`src/rtl/char_tx_queue.sv`:
```
// char_tx_queue: byte FIFO feeding a UART transmitter (8N1, LSB first).
//
// Bytes strobed in on `start` are buffered in a 2**DEPTH_LOG2-entry FIFO and
// serialised onto `out` one frame at a time. Consecutive frames are separated
// by exactly one idle cycle after the stop bit.
//
// Build option: define CHAR_TX_PARITY_EN to insert an even-parity bit between
// the data bits and the stop bit (8E1, 11 bit periods per frame).
//
// Parameters:
//   CLKS_PER_BIT  sysclk cycles per serial bit (2..16383)
//   DEPTH_LOG2    log2 of FIFO depth
//
// Ports:
//   sysclk    in   system clock, rising edge
//   rst       in   synchronous active-high reset
//   data      in   [7:0] byte to enqueue, sampled when start=1
//   start     in   one-cycle write strobe
//   out       out  serial TX line, idle high (registered)
//   pulse     out  strobe on the last counter cycle of each bit period
//   busy      out  FIFO non-empty or frame in progress (registered)
//   full      out  FIFO holds 2**DEPTH_LOG2 entries (registered)
//   overflow  out  sticky: a write was dropped because the FIFO was full
module char_tx_queue #(
    parameter int unsigned CLKS_PER_BIT = 10417,
    parameter int unsigned DEPTH_LOG2   = 4
) (
    input  logic       sysclk,
    input  logic       rst,
    input  logic [7:0] data,
    input  logic       start,
    output logic       out,
    output logic       pulse,
    output logic       busy,
    output logic       full,
    output logic       overflow
);

    localparam int unsigned Depth = 1 << DEPTH_LOG2;
    localparam int unsigned CntW  = (CLKS_PER_BIT > 1) ? $clog2(CLKS_PER_BIT) : 1;

    localparam logic [CntW-1:0]       CntLast   = CntW'(CLKS_PER_BIT - 1);
    localparam logic [CntW-1:0]       CntOne    = CntW'(1);
    localparam logic [DEPTH_LOG2-1:0] PtrOne    = DEPTH_LOG2'(1);
    localparam logic [DEPTH_LOG2:0]   CountOne  = (DEPTH_LOG2 + 1)'(1);
    localparam logic [DEPTH_LOG2:0]   CountFull = {1'b1, {DEPTH_LOG2{1'b0}}};

    typedef enum logic [2:0] {
        StIdle,
        StStart,
        StData,
        StParity,
        StStop
    } state_e;

    state_e state_q, state_d;

    // FIFO
    logic [7:0]            mem_q [Depth];
    logic [DEPTH_LOG2-1:0] wr_ptr_q, rd_ptr_q;
    logic [DEPTH_LOG2:0]   count_q, count_d;
    logic                  push, pop;

    // Transmitter datapath
    logic [CntW-1:0] cnt_q;
    logic [2:0]      bit_idx_q;
    logic [7:0]      shift_q;
    logic            bit_end;
    logic            out_d;

    logic out_q, busy_q, full_q, overflow_q;

`ifdef CHAR_TX_PARITY_EN
    logic parity_q;
`endif

    assign bit_end = (cnt_q == CntLast);

    // The FSM only pops from IDLE with data present, so a pop never underflows.
    // A pop frees a slot in the same cycle, so a write while full is accepted then.
    assign pop  = (state_q == StIdle) && (count_q != '0);
    assign push = start && (!full_q || pop);

    always_comb begin
        count_d = count_q;
        unique case ({push, pop})
            2'b10:   count_d = count_q + CountOne;
            2'b01:   count_d = count_q - CountOne;
            default: count_d = count_q;
        endcase
    end

    // FSM: state register
    always_ff @(posedge sysclk) begin
        if (rst) begin
            state_q <= StIdle;
        end else begin
            state_q <= state_d;
        end
    end

    // FSM: next state
    always_comb begin
        state_d = state_q;
        case (state_q)
            StIdle:   if (count_q != '0) state_d = StStart;
            StStart:  if (bit_end) state_d = StData;
            StData: begin
                if (bit_end && (bit_idx_q == 3'd7)) begin
`ifdef CHAR_TX_PARITY_EN
                    state_d = StParity;
`else
                    state_d = StStop;
`endif
                end
            end
            StParity: if (bit_end) state_d = StStop;
            StStop:   if (bit_end) state_d = StIdle;
            default:  state_d = StIdle;
        endcase
    end

    // FSM: outputs (line level is registered into out_q below)
    always_comb begin
        out_d = 1'b1;
        pulse = 1'b0;
        case (state_q)
            StIdle:   out_d = 1'b1;
            StStart:  out_d = 1'b0;
            StData:   out_d = shift_q[0];
`ifdef CHAR_TX_PARITY_EN
            StParity: out_d = parity_q;
`else
            StParity: out_d = 1'b1;
`endif
            StStop:   out_d = 1'b1;
            default:  out_d = 1'b1;
        endcase
        if (state_q != StIdle) begin
            pulse = bit_end;
        end
    end

    // FIFO storage needs no reset: pointers and count define validity.
    always_ff @(posedge sysclk) begin
        if (push) begin
            mem_q[wr_ptr_q] <= data;
        end
    end

    always_ff @(posedge sysclk) begin
        if (rst) begin
            wr_ptr_q   <= '0;
            rd_ptr_q   <= '0;
            count_q    <= '0;
            full_q     <= 1'b0;
            busy_q     <= 1'b0;
            overflow_q <= 1'b0;
            out_q      <= 1'b1;
            cnt_q      <= '0;
            bit_idx_q  <= '0;
            shift_q    <= '0;
        end else begin
            if (push) wr_ptr_q <= wr_ptr_q + PtrOne;
            if (pop)  rd_ptr_q <= rd_ptr_q + PtrOne;
            count_q <= count_d;
            // Flags computed from next-state values so they line up with count_q.
            full_q  <= (count_d == CountFull);
            busy_q  <= (state_d != StIdle) || (count_d != '0);
            if (start && !push) overflow_q <= 1'b1;
            out_q <= out_d;

            if (pop) begin
                shift_q   <= mem_q[rd_ptr_q];
                cnt_q     <= '0;
                bit_idx_q <= '0;
            end else if (state_q != StIdle) begin
                if (bit_end) begin
                    cnt_q <= '0;
                    if (state_q == StData) begin
                        shift_q   <= {1'b0, shift_q[7:1]};
                        bit_idx_q <= bit_idx_q + 3'd1;
                    end
                end else begin
                    cnt_q <= cnt_q + CntOne;
                end
            end
        end
    end

`ifdef CHAR_TX_PARITY_EN
    always_ff @(posedge sysclk) begin
        if (rst) begin
            parity_q <= 1'b0;
        end else if (pop) begin
            parity_q <= ^mem_q[rd_ptr_q];
        end
    end
`endif

    assign out      = out_q;
    assign busy     = busy_q;
    assign full     = full_q;
    assign overflow = overflow_q;

endmodule

```
`config.mk`:
```
export PLATFORM = ihp-sg13g2
export DESIGN_NAME = char_tx_queue
export DESIGN_NICKNAME = d
export VERILOG_FILES = /design/src/rtl/char_tx_queue.sv
export SDC_FILE = /design/constraint.sdc
export NUM_CORES = 1
export LEC_CHECK = 0
export ABC_AREA = 1
export BUFFER_PORTS_ARGS = -buffer_cell sg13g2_buf_2
export CELL_PAD_IN_SITES_DETAIL_PLACEMENT = 0
export CELL_PAD_IN_SITES_GLOBAL_PLACEMENT = 1
export CORE_ASPECT_RATIO = 0.6
export CORE_MARGIN = 17
export CORE_UTILIZATION = 45
export DETAILED_ROUTE_END_ITERATION = 12
export PLACE_DENSITY_LB_ADDON = 0.12
export RECOVER_POWER = 25
export REMOVE_ABC_BUFFERS = 1
export SLEW_MARGIN = 10
export SYNTH_ARGS = -nofsm -noshare
export SYNTH_HDL_FRONTEND = slang
export SYNTH_SLANG_ARGS = --single-unit
```
`constraint.sdc`:
```
create_clock -name sysclk -period 1.3 [get_ports sysclk]
set_input_delay 0.195 -clock sysclk [delete_from_list [all_inputs] [get_ports sysclk]]
set_output_delay 0.195 -clock sysclk [all_outputs]
set_load 0.05 [all_outputs]
```
==> results.txt, run 1 <==
- In the routed layout, each cell is associated on average with a via count of ~5.2.
- DRC violation total after the first TritonRoute iteration: 282
- After routing the design area is ~21000 um2.
* Clock tree from TritonCTS: done
- Summing all placed instances gives a cell area of between 15000 and 20000 um2.
- Maxcap violations: 0
- Most common cell after layout, fill and taps aside: tiehi
* Placement Rows: 37
- DP HPWL: between 20000 and 25000 um
* WL final: 32500 um
- For this run, design rule violations remaining after detail routing come to 0.
* Ys Warns: 1
* Final worst-path setup slack: -0.201 ns
- Launching element type of the critical path: register
- The first global-routing pass estimated between 50000 and 60000 um of wire.
* Share of the core filled with cells in the final layout: a little over three fifths
- Summed over all failing endpoints, the final setup total negative slack is -1.67 ns.
- Buffers inserted to repair hold after CTS numbered 0.
- Hold crit path type: in -> reg
- Placed cells: 1338
- Clk Latency, worst-skew pair: between 0.3 and 0.4 ns
* Unrepaired setup endpoints after global routing: true
- H-Tree Level Count: 5
- Tap cell instance count: 0
- Of the total synthesized cell area, the portion taken by XOR and XNOR cells is less than 1%.
* Core Box Area: 33800 um2
- The max-fanout violation count is 1.
* Highest attainable clock frequency: roughly 670 MHz
- CTS saw between 150 and 200 sinks.
- After clock tree synthesis, the clock-pin slew on the worst setup and hold paths is ~0.03 ns.
- GRT Overall Usage: under 10%
* CTS buffer count: about 50
* Top fanout value on the critical path: 2
- STA puts the critical path data required time at ~1.1 ns.
* Die X-Extent: roughly 280 um
- Remaining global-route overflow: 0
* Buffer cell driving the clock tree root: buf_8
- Signed area change from the synthesized netlist to the final layout: 33.9%
- Entering global routing, the biggest net connects 17 pins.
- The share of the Yosys chip area taken by registers is 54.9%.
* Non-filler cells in the finished layout: between 1000 and 1500
- Peak ir drop on the vdd network: about 10 mV
- Tightest Pin Transition: ~0.30 ns
* Multiplexer share of the synthesized area: 0%
- Number of endpoints with negative hold slack in the final report: 0
- The die is roughly 180 um tall.
* Quantity of I/O buffers inserted on ports: 15
* Post-synthesis compound-gate area fraction: between 10% and 20%
* Violated checks: fanout limit, setup timing
- Slew margin rel.: roughly 88%
- The initial utilization of the core area, before any placement, comes to between 40% and 50%.
- Post-synthesis cell type with the largest combined area: dfrbpq_1
- The count of final max-slew check failures is 0.
* Seq cells post-synth: 177
- The number of global-route vias before repair is 8007.
* Count of endpoints failing setup in the final report: 53
- Fraction of layout instances using a drive strength above 1: approximately 17%
- Leaving out fill and tap cells, the most frequent cells in the layout are tiehi (177), o21ai_1 (175), dfrbpq_1 (169).
- Lkg Pwr: approximately 910 nW
* Distinct cell type count after synthesis: 29
- Synthesized cell area: between 15000 and 20000 um2
* Number of antenna violations at the first check in global routing: 0
- Total via count after detailed routing: roughly 7500
- For this design the ratio of total power to cell area is 854 nW/um2.
- Area share of and/or/nand/nor cells after synthesis: approximately a quarter
- Count of boundary I/O pins: 16
- The synthesized design devotes to its leading area cell type a little over half of total area.
- Largest clock skew in the final design: between 0.006 and 0.007 ns
- Synthesis handed over a netlist of 1017 instances.
- Post-DR wirelength/cell: approximately 22 um
- Final antenna diode count: 0
- By area, the combinational part of the netlist is dominated by simple AND/OR/NAND/NOR gates.
* Result of the run: finished, violations left
- In this run the remaining antenna-violating nets after routing total 0.
- Crit path arrival time: approximately 1.3 ns
- Die area: ~49000 um2
- The critical path in this run is classified as reg -> out.
- GP Congestion: between 0.4 and 0.5
- OpenSTA, run right after detailed placement, puts the worst setup slack at -0.0877 ns.
* Final-stage net count: between 1000 and 1500
- Maximum clock insertion buffer count: 3
- The worst setup path is captured at an output port.
* Crit share post-route: 115%
- By area the synthesized netlist is led by dfrbpq_1 (55%), o21ai_1 (10%), nand2_1 (7.5%).
- Average cell area after synthesis: 15.5 um2
- For this run, the detailed router's first-pass iteration total came to 4.
* Minimum period implied by the final worst setup slack: around 1.5 ns
-- worst max-delay path, cell delays in order (launching register included) --
cell and delay (ns):
dfrbpq_1 0.18, inv_2 0.03, nand4_1 0.13, nor2_1 0.08
nand4_1 0.14, buf_4 0.12, buf_8 0.07, nor2_2 0.06
buf_8 0.10
-- power by group --
part | internal, W | switching (W)
sequential | 0.00837 | 0.000254
clock | 0.00369 | 0.00184
combinational | 0.00165 | 0.00226
total | 0.0137 | 0.00436
-- final cells by class --
type / count / area, um2
clock buffer: 49 / 1500
multi-input combinational: 690 / 6190
sequential: 177 / 8690
timing repair buffer: 254 / 2920
clock inverter: 15 / 81.6
fill: 1813 / 12600
tie: 177 / 1280
inverter: 84 / 483
-- synthesized netlist by cell type, drive strengths merged --
master,number
tiehi,1
nand4,3
and2,2
nand2,182
nand2b,62
nand3,107
inv,84
nor4,1
o21ai,175
dfrbpq,177
a221oi,3
nor2,53
nand3b,3
nor2b,6
xnor2,4
nor3,29
buf,65
a21oi,60
-- per-stage QoR --
| step | total power [W] | hold slack [ns] |
|---|---|---|
| 4_1_cts | 0.0179 | 0.00498 |
| 6_report | 0.0181 | 0.0235 |
| 3_5_place_dp | 0.0122 | 0.277 |
| 5_1_grt | 0.0189 | 0.00455 |
| 2_1_floorplan | 0.0106 | 0.248 |
| 3_3_place_gp | 0.0122 | 0.273 |
-- kinds of logic (layout without fill, tap and decap cells) --
| logic type | count (synthesis) | after routing |
|---|---|---|
| xor gates and xnor gates | 4 | 4 |
| AOI/OAI and AO/OA | 238 | 238 |
| buffers and inverters | 149 | 402 |
| other | 1 | 177 |
| DFF | 177 | 177 |
| and+or+nand+nor | 448 | 448 |
-- registers in the layout, summed over array words and instances (netlist names), named ones only --
name and cells:
count_q 5, busy 1, state_q 3, out 1
rd_ptr_q 4, overflow 1, wr_ptr_q 4, mem_q 128
cnt_q 14, shift_q 8, full 1, bit_idx_q 3
-- per-layer routing --
layer | share of wire [%] | GRT usage, % | wire length [um]
Metal2 | 46 | 17.8 | 15000
Metal3 | 53 | 17.4 | 17100
Metal4 | 0.44 | 0 | 143
Metal5 | 0.52 | 0.0208 | 168
-- final timing paths --
check                               from  cells after the start  slack [ns]                      end
setup / recovery   cnt_q[6]$_SDFFE_PP0P_                      8       -0.20                    pulse
hold reg to reg   mem_q[12][2]$_DFFE_PP_                      2        0.28   mem_q[12][2]$_DFFE_PP_
hold / removal                       rst                      2        0.02  shift_q[1]$_SDFFE_PP0P_
setup reg to reg   state_q[0]$_SDFF_PP0_                     12       -0.11          busy$_SDFF_PP0_
-- what timing repair did --
item / in CTS / in global routing
endpoints found under the setup margin: 36 / 150
setup buffers: 19 / 27
endpoints found under the hold margin: 0 / 0
pin swaps: 13 / 11
resized for setup: 22 / 93
Power figures use the tool's default switching activity.
==> inputs of run 2 (changes only) <==
--- a/config.mk
+++ b/config.mk
@@ -11,7 +11,7 @@
 export CELL_PAD_IN_SITES_GLOBAL_PLACEMENT = 1
 export CORE_ASPECT_RATIO = 0.6
 export CORE_MARGIN = 17
-export CORE_UTILIZATION = 45
+export CORE_UTILIZATION = 54
 export DETAILED_ROUTE_END_ITERATION = 12
 export PLACE_DENSITY_LB_ADDON = 0.12
 export RECOVER_POWER = 25
==> constraint.sdc (replaced) <==
create_clock -name sysclk -period 1.75 [get_ports sysclk]
set_input_delay 0.2625 -clock sysclk [delete_from_list [all_inputs] [get_ports sysclk]]
set_output_delay 0.2625 -clock sysclk [all_outputs]
set_load 0.05 [all_outputs]
==> results.txt, run 2 (synthesis gave the netlist of run 1 again) <==
- Critical-path cell with the highest stage delay: dfrbpq_1
- Area used by sequential logic in the layout: 8670 um2 (-0.17%)
* GRT Overall Usage: 9.49% (+0.68 points)
- Total via count after detailed routing: 7232 (-4.2%)
- Broken down by cell family, the worst path's largest delay share belongs to simple AND/OR/NAND/NOR gates.
* GP Congestion: 0.442 (+1.2%)
* Final ANT Viol Nets: 0 (unchanged)
* Crit share post-route: between 90% and 100%
- Post-placement setup slack: 0.287 ns (+0.375 ns)
* Largest net degree at the start of global routing: 17 (unchanged)
- Crit path arrival time: 1.32 ns (about the same)
- The final hold violation count came to 0 (unchanged).
- Pwr dens: 667 nW/um2 (-22%)
- Tap cell instance count: 0 (unchanged)
- Peak ir drop on the vdd network: 16.0 mV (+59%)
* Violated checks: fanout limit
* Initial Utilization: 55.8% (+9.0 points)
- Final worst-path setup slack: 0.166 ns (+0.367 ns)
* Number of antenna violations at the first check in global routing: 0 (unchanged)
- Buffer and inverter count on the worst path: 3 (-1)
- The horizontal die dimension came to 255 um (-7.6%).
- The DRC violation count after routing is 0 (unchanged).
- DP HPWL: 22500 um (-8.0%)
- Filler cells: 1451 (-20%)
- The area used by multi-input combinational logic came to 5990 um2 (-3.2%).
- Hold_ws: 0.0449 ns (+0.0214 ns)
- The measured slew at the worst slew-check pin came to 0.338 ns (+0.0421 ns).
- Signed area change from the synthesized netlist to the final layout: 20.6%
- Maximum clock insertion buffer count: 3 (unchanged)
* Worst setup EP type: output port
- The number of global-route vias before repair is 7630 (-4.7%).
- Placement Cell Area: 17500 um2 (-5.7%)
- Derived from the worst setup path, the maximum achievable clock frequency is around 630 MHz.
* Count of endpoints failing setup in the final report: 0 (-100%)
* Vertical die dimension: 166 um (-7.1%)
- Switching power as a share of total power: 23.4% (-0.66 points)
- More flip-flops sit in one register than any other, and that register is mem_q.
- The worst stage delay on the critical path was 0.21 ns (+0.03 ns).
- Final std cell area, no fill: 19000 um2 (-10%)
- Core Box Area: 28300 um2 (-16%)
- # clock sinks: 177 (unchanged)
- The count of final max-slew check failures came to 0 (unchanged).
* Worst-path clk slew: 0.03 ns (about the same)
* Result of the run: finished, violations left
- The clock network fraction of design power came to 32.2% (+1.6 points).
- Hold crit path type: in -> reg
* Critical path's most frequent cell: buf_2
- The max capacitance violation total came to 0 (unchanged).
- DRC violation total after the first TritonRoute iteration: 343 (+22%)
- NetSw: 0.00298 W (-32%)
* Internal power component: 0.00972 W (-29%)
- WL final: 29800 um (-8.3%)
* First-pass DRT Iterations: 7 (+3)
- Combinational Power Share: 17.3% (-4.3 points)
- The relative slew slack was 86.5% (-1.7 points).
- The H-tree depth came to 5 (unchanged).
* WP depth: 7 (-1)
* First-pass GRT wire length: 47800 um (-5.0%)
- Cells on Worst Hold Path: 2 (unchanged)
- The TritonCTS buffer count was 49 (unchanged).
- Quantity of I/O buffers inserted on ports: 15 (unchanged)
- The total inserted antenna cells is 0 (unchanged).
- Setup repair after global routing left no endpoint under its margin.
- Top Registers: mem_q (128), cnt_q (14), shift_q (8)
- Cell breakdown of the critical path: inv_1, nand2_1, nor3_1, nand4_1, buf_2, nor2_1, buf_2
* Number of max-fanout violations in the final report: 1 (unchanged)
* Buffer cell driving the clock tree root: buf_8
- Minimum period implied by the final worst setup slack: 1.58 ns
- The path depth of the worst reg2reg path came to 8 (-4).
- The data required time of the critical path came to 1.49 ns (+0.38 ns).
- Placement Rows: 34 (-8.1%)
- Top fanout value on the critical path: 7 (+5)
- The top-level I/O count was 16 (unchanged).
* Remaining global-route overflow: 0 (unchanged)
* Fraction of layout instances using a drive strength above 1: 8.19% (-9.0 points)
* Power share of the sequential group: 50.5% (+2.7 points)
* Largest register FFs: 128 (unchanged)
- Largest clock skew in the final design: 0.00836 ns (+0.00199 ns)
* Clock tree from TritonCTS: done
- The average vias per placed instance is 5.49 (+5.1%).
- In the layout the commonest cells are dfrbpq_1 (177), tiehi (177), o21ai_1 (175).
* Launching element type of the critical path: register
- The number of nets in the layout is 1316 (-8.9%).
- Crit Path Category: reg -> out
- Clk Latency, worst-skew pair: 0.37 ns (about the same)
- The total leakage power came to 673 nW (-26%).
- Die area: 42400 um2 (-14%)
* Post-DR wirelength/cell: 22.6 um (+0.64%)
==> run 2: cell count changes in the layout (fill, tap and decap cells not counted), sizes merged <==
cell / before / now
buf: 303 / 175
==> run 2: timing repair <==
item	CTS	global route
endpoints found under the setup margin	0	1
resized for setup	0	1
setup buffers	0	0
hold buffers	0	0
endpoints found under the hold margin	0	0
==> run 2: final cells by class <==
cell class	instances	share of cell area (%)
clock buffer	49	7.90
multi-input combinational	690	31.5
clock inverter	15	0.429
sequential	177	45.5
tie	177	6.75
timing repair buffer	126	5.42
inverter	84	2.49
==> run 2: final timing paths <==
path,start,to,slack (ns)
worst min-delay path,rst,overflow$_SDFFE_PP0P_,0.04
worst max-delay path,cnt_q[3]$_SDFFE_PP0P_,pulse,0.17
worst min register to register,mem_q[2][3]$_DFFE_PP_,mem_q[2][3]$_DFFE_PP_,0.29
worst max register to register,state_q[2]$_SDFF_PP0_,mem_q[12][6]$_DFFE_PP_,0.19
==> run 2: per-stage QoR <==
step	TNS (ns)	power (W)	cells	utilization [%]
floorplan	-2.40	0.00787	1128	-
global placement	0	0.00863	1254	61.8
detailed placement	0	0.00866	1254	61.8
CTS	0	0.0127	1318	67.4
global route	0	0.0133	1318	67.2
finish	0	0.0127	1318	67.2
==> run 2: power by group through the flow <==
stage	combinational, W	clock, W	sequential (W)
CTS	0.00221	0.00412	0.00642
detailed placement	0.00220	0	0.00646
floorplan	0.00142	0	0.00646
global placement	0.00218	0	0.00646
global route	0.00249	0.00432	0.00645
finish	0.00220	0.00408	0.00641
==> run 2: per-layer routing <==
metal	global-route usage, %	share of wire (%)	vias up	wire length (um)
Metal5	0	0	-	0
Metal4	0	1.8	0	525
Metal3	17.9	52	86	15500
Metal2	20.2	46	3239	13800
Metal1	-	-	3907	-
==> inputs of run 3 (changes only) <==
--- a/config.mk
+++ b/config.mk
@@ -5,13 +5,13 @@
 export SDC_FILE = /design/constraint.sdc
 export NUM_CORES = 1
 export LEC_CHECK = 0
-export ABC_AREA = 1
+export ABC_AREA = 0
 export BUFFER_PORTS_ARGS = -buffer_cell sg13g2_buf_2
 export CELL_PAD_IN_SITES_DETAIL_PLACEMENT = 0
 export CELL_PAD_IN_SITES_GLOBAL_PLACEMENT = 1
 export CORE_ASPECT_RATIO = 0.6
 export CORE_MARGIN = 17
-export CORE_UTILIZATION = 54
+export CORE_UTILIZATION = 57
 export DETAILED_ROUTE_END_ITERATION = 12
 export PLACE_DENSITY_LB_ADDON = 0.12
 export RECOVER_POWER = 25
==> results.txt, run 3 <==
- The share of cells above drive strength 1 came to 8.97% (+0.77 points).
- Crit path arrival time: 1.42 ns (+0.10 ns)
- The worst hold path belongs to the class in -> reg.
- The global-route wire length before repair came to 39000 um (-18%).
- dfrbpq_1 takes more of the synthesized area than any other cell.
* Area share of the leading cell type in the synthesized netlist: 56.6% (+1.7 points)
- The worst IR drop on VDD was 16.6 mV (+4.0%).
* Number of design rule violations left after detail routing: 0 (unchanged)
- Pwr dens: 669 nW/um2 (+0.33%)
- Count of endpoints failing setup in the final report: 0 (unchanged)
* Register containing the most flip-flops in the final layout: mem_q
- Crit Path Category: reg -> out
* Worst setup EP type: output port
- Signed area change from the synthesized netlist to the final layout: 19.1%
- Top library cells by usage in the layout, fill and taps aside: dfrbpq_1 (177), tiehi (177), mux2_1 (135)
- Clk Latency, worst-skew pair: 0.37 ns (about the same)
* Most frequent cell after synthesis: dfrbpq_1
* Via/cell ratio: 5.72 (+4.3%)
- The total placed instance area was 16600 um2 (-5.1%).
- Worst-path clk slew: 0.03 ns (about the same)
- GRT Overall Usage: 8.56% (-0.93 points)
- WL final: 24700 um (-17%)
* Clock tree from TritonCTS: done
- CTS buffer count: 49 (unchanged)
- The count of final max-slew check failures was 0 (unchanged).
- The root buffer cell chosen for the clock tree is buf_8.
- Launching element type of the critical path: register
- The top-level I/O count came to 16 (unchanged).
- Largest register FFs: 128 (unchanged)
* Final std cell area, no fill: 18200 um2 (-4.2%)
* Setup total negative slack: 0 ns (unchanged)
- Slew margin rel.: 87.7% (+1.2 points)
- The post-synthesis register bit count was 177 (unchanged).
- The fraction of the cycle the final worst path needs came to 96.1% (+5.6 points).
- The initial core utilization is 58.2% (+2.4 points).
* Highest attainable clock frequency: 594 MHz (-5.8%)
- The horizontal die dimension was 246 um (-3.6%).
* H-Tree Level Count: 5 (unchanged)
* Share of the core filled with cells in the final layout: 69.3% (+2.0 points)
* Vertical die dimension: 161 um (-3.3%)
- Worst path required time: 1.49 ns (about the same)
- The flow ran to the end, but the final reports show violations.
- Die area: 39600 um2 (-6.7%)
* Hold bufs inserted after CTS: 0 (unchanged)
- Top cells by area, synth: dfrbpq_1 (57%), mux2_1 (16%), mux4_1 (9.9%)
- The max-fanout violation count came to 1 (unchanged).
* GP Congestion: 0.445 (+0.86%)
* Lkg Pwr: 629 nW (-6.5%)
* Maximum clock insertion buffer count: 3 (unchanged)
- The number of placement rows is 33 (-2.9%).
* Tightest Pin Transition: 0.309 ns (-0.0292 ns)
- The final hold violation count came to 0 (unchanged).
* Post-synth top flop: dfrbpq_1
- The time the worst path needs with I/O delays and setup came to 1.68 ns (+0.0980 ns).
- Number of antenna violations at the first check in global routing: 0 (unchanged)
- The detail-routed net length per standard cell is 27.7 um (+23%).
* WL Metal2: 11700 um (-15%)
- Final-stage net count: 890 (-32%)
- The pin count of the biggest net entering global routing is 17 (unchanged).
- Core Box Area: 26300 um2 (-7.0%)
- The count of non-filler cells in the finished layout came to 892 (-32%).
* Distinct cell type count after synthesis: 32 (+10%)
* Placed cells: 825 (-34%)
- The commonest cells after synthesis are dfrbpq_1 (177), mux2_1 (135), nor2_1 (54), buf_1 (40), mux4_1 (40).
- The number of global-route vias before repair came to 5617 (-26%).
* Ys Warns: 1 (unchanged)
- DRC violation total after the first TritonRoute iteration: 218 (-36%)
* Synthesized cell area: 15300 um2 (-3.0%)
* Synthesized instance count: 626 (-38%)
- Tap cell instance count: 0 (unchanged)
* Maxcap violations: 0 (unchanged)
* Violated checks: fanout limit
- Final ANT Viol Nets: 0 (unchanged)
* Top fanout value on the critical path: 3 (-4)
- The total inserted antenna cells is 0 (unchanged).
- DP HPWL: 18600 um (-18%)
* Register-to-register setup slack: 0.08 ns (-0.11 ns)
- Average cell area after synthesis: 24.5 um2 (+58%)
* Largest clock skew in the final design: 0.00706 ns (-0.00129 ns)
- The sequential share of the synthesized area came to 56.6% (+1.7 points).
* Quantity of I/O buffers inserted on ports: 15 (unchanged)
- Remaining global-route overflow: 0 (unchanged)
- Top Registers: mem_q (128), cnt_q (14), shift_q (8)
- The amount of wire on Metal4 after detailed routing is 441 um (-16%).
* Pwr Total: 0.0122 W (-3.9%)
- The number of clock sinks came to 177 (unchanged).
- Total via count after detailed routing: 5104 (-29%)
- First-pass DRT Iterations: 4 (-3)
- DR WL Metal3: 12500 um (-19%)
[run 3: where the power goes]
| group | internal [W] | switching, W |
|---|---|---|
| registers | 0.00621 | 0.000257 |
| clock network | 0.00274 | 0.00131 |
| logic | 0.000891 | 0.000809 |
[run 3: repair_timing]
action / in CTS / in global routing
pin swaps: 1 / 2
setup buffers: 0 / 3
endpoints found under the setup margin: 9 / 68
gates resized for setup: 3 / 3
[run 3: layout make-up]
class,count,area (um2)
clock inverters,15,81.6
inverters,12,65.3
clock buffers,49,1500
tie cells,177,1280
fillers,1139,8100
repair buffers,92,749
multi-input cells,370,5890
flip-flops and latches,177,8670
[run 3: metal layers]
| layer | vias up | part of all wire (%) | track usage [%] |
|---|---|---|---|
| Metal5 | - | 0.069 | 0 |
| Metal4 | 4 | 1.8 | 0.112 |
| Metal3 | 76 | 51 | 15.7 |
| Metal2 | 2287 | 47 | 18.7 |
| Metal1 | 2737 | - | - |
[run 3: worst paths after layout]
check | from | to | depth (start not counted)
min | data[1] | mem_q[2][1]$_DFFE_PP_ | 2
min reg2reg | overflow$_SDFFE_PP0P_ | overflow$_SDFFE_PP0P_ | 2
max reg2reg | state_q[2]$_SDFF_PP0_ | mem_q[2][3]$_DFFE_PP_ | 8
max | cnt_q[5]$_SDFFE_PP0P_ | pulse | 5
[run 3: critical path: stages (launching register included)]
cell,delay (ns)
dfrbpq_1,0.22
nand2_1,0.11
nor4_1,0.23
nand3_1,0.19
nor2_1,0.13
buf_2,0.18
[run 3: kinds of logic after synthesis]
kind of cell / after synthesis / synth area share, %
AO/OA/AOI/OAI: 23 / 1.46
XOR/XNOR: 28 / 2.65
buffers and inverters: 78 / 5.19
flip-flops: 177 / 56.6
multiplexers: 175 / 25.9
other: 1 / 0.0474
AND/OR/NAND/NOR: 144 / 8.15
[run 3: metrics by stage]
stage,setup slack (ns),hold slack (ns)
3_3_place_gp,0.0415,0.284
5_1_grt,-0.0356,0.0804
3_5_place_dp,-0.0251,0.298
2_1_floorplan,-0.185,0.270
6_report,0.0678,0.100
4_1_cts,0.00219,0.0777
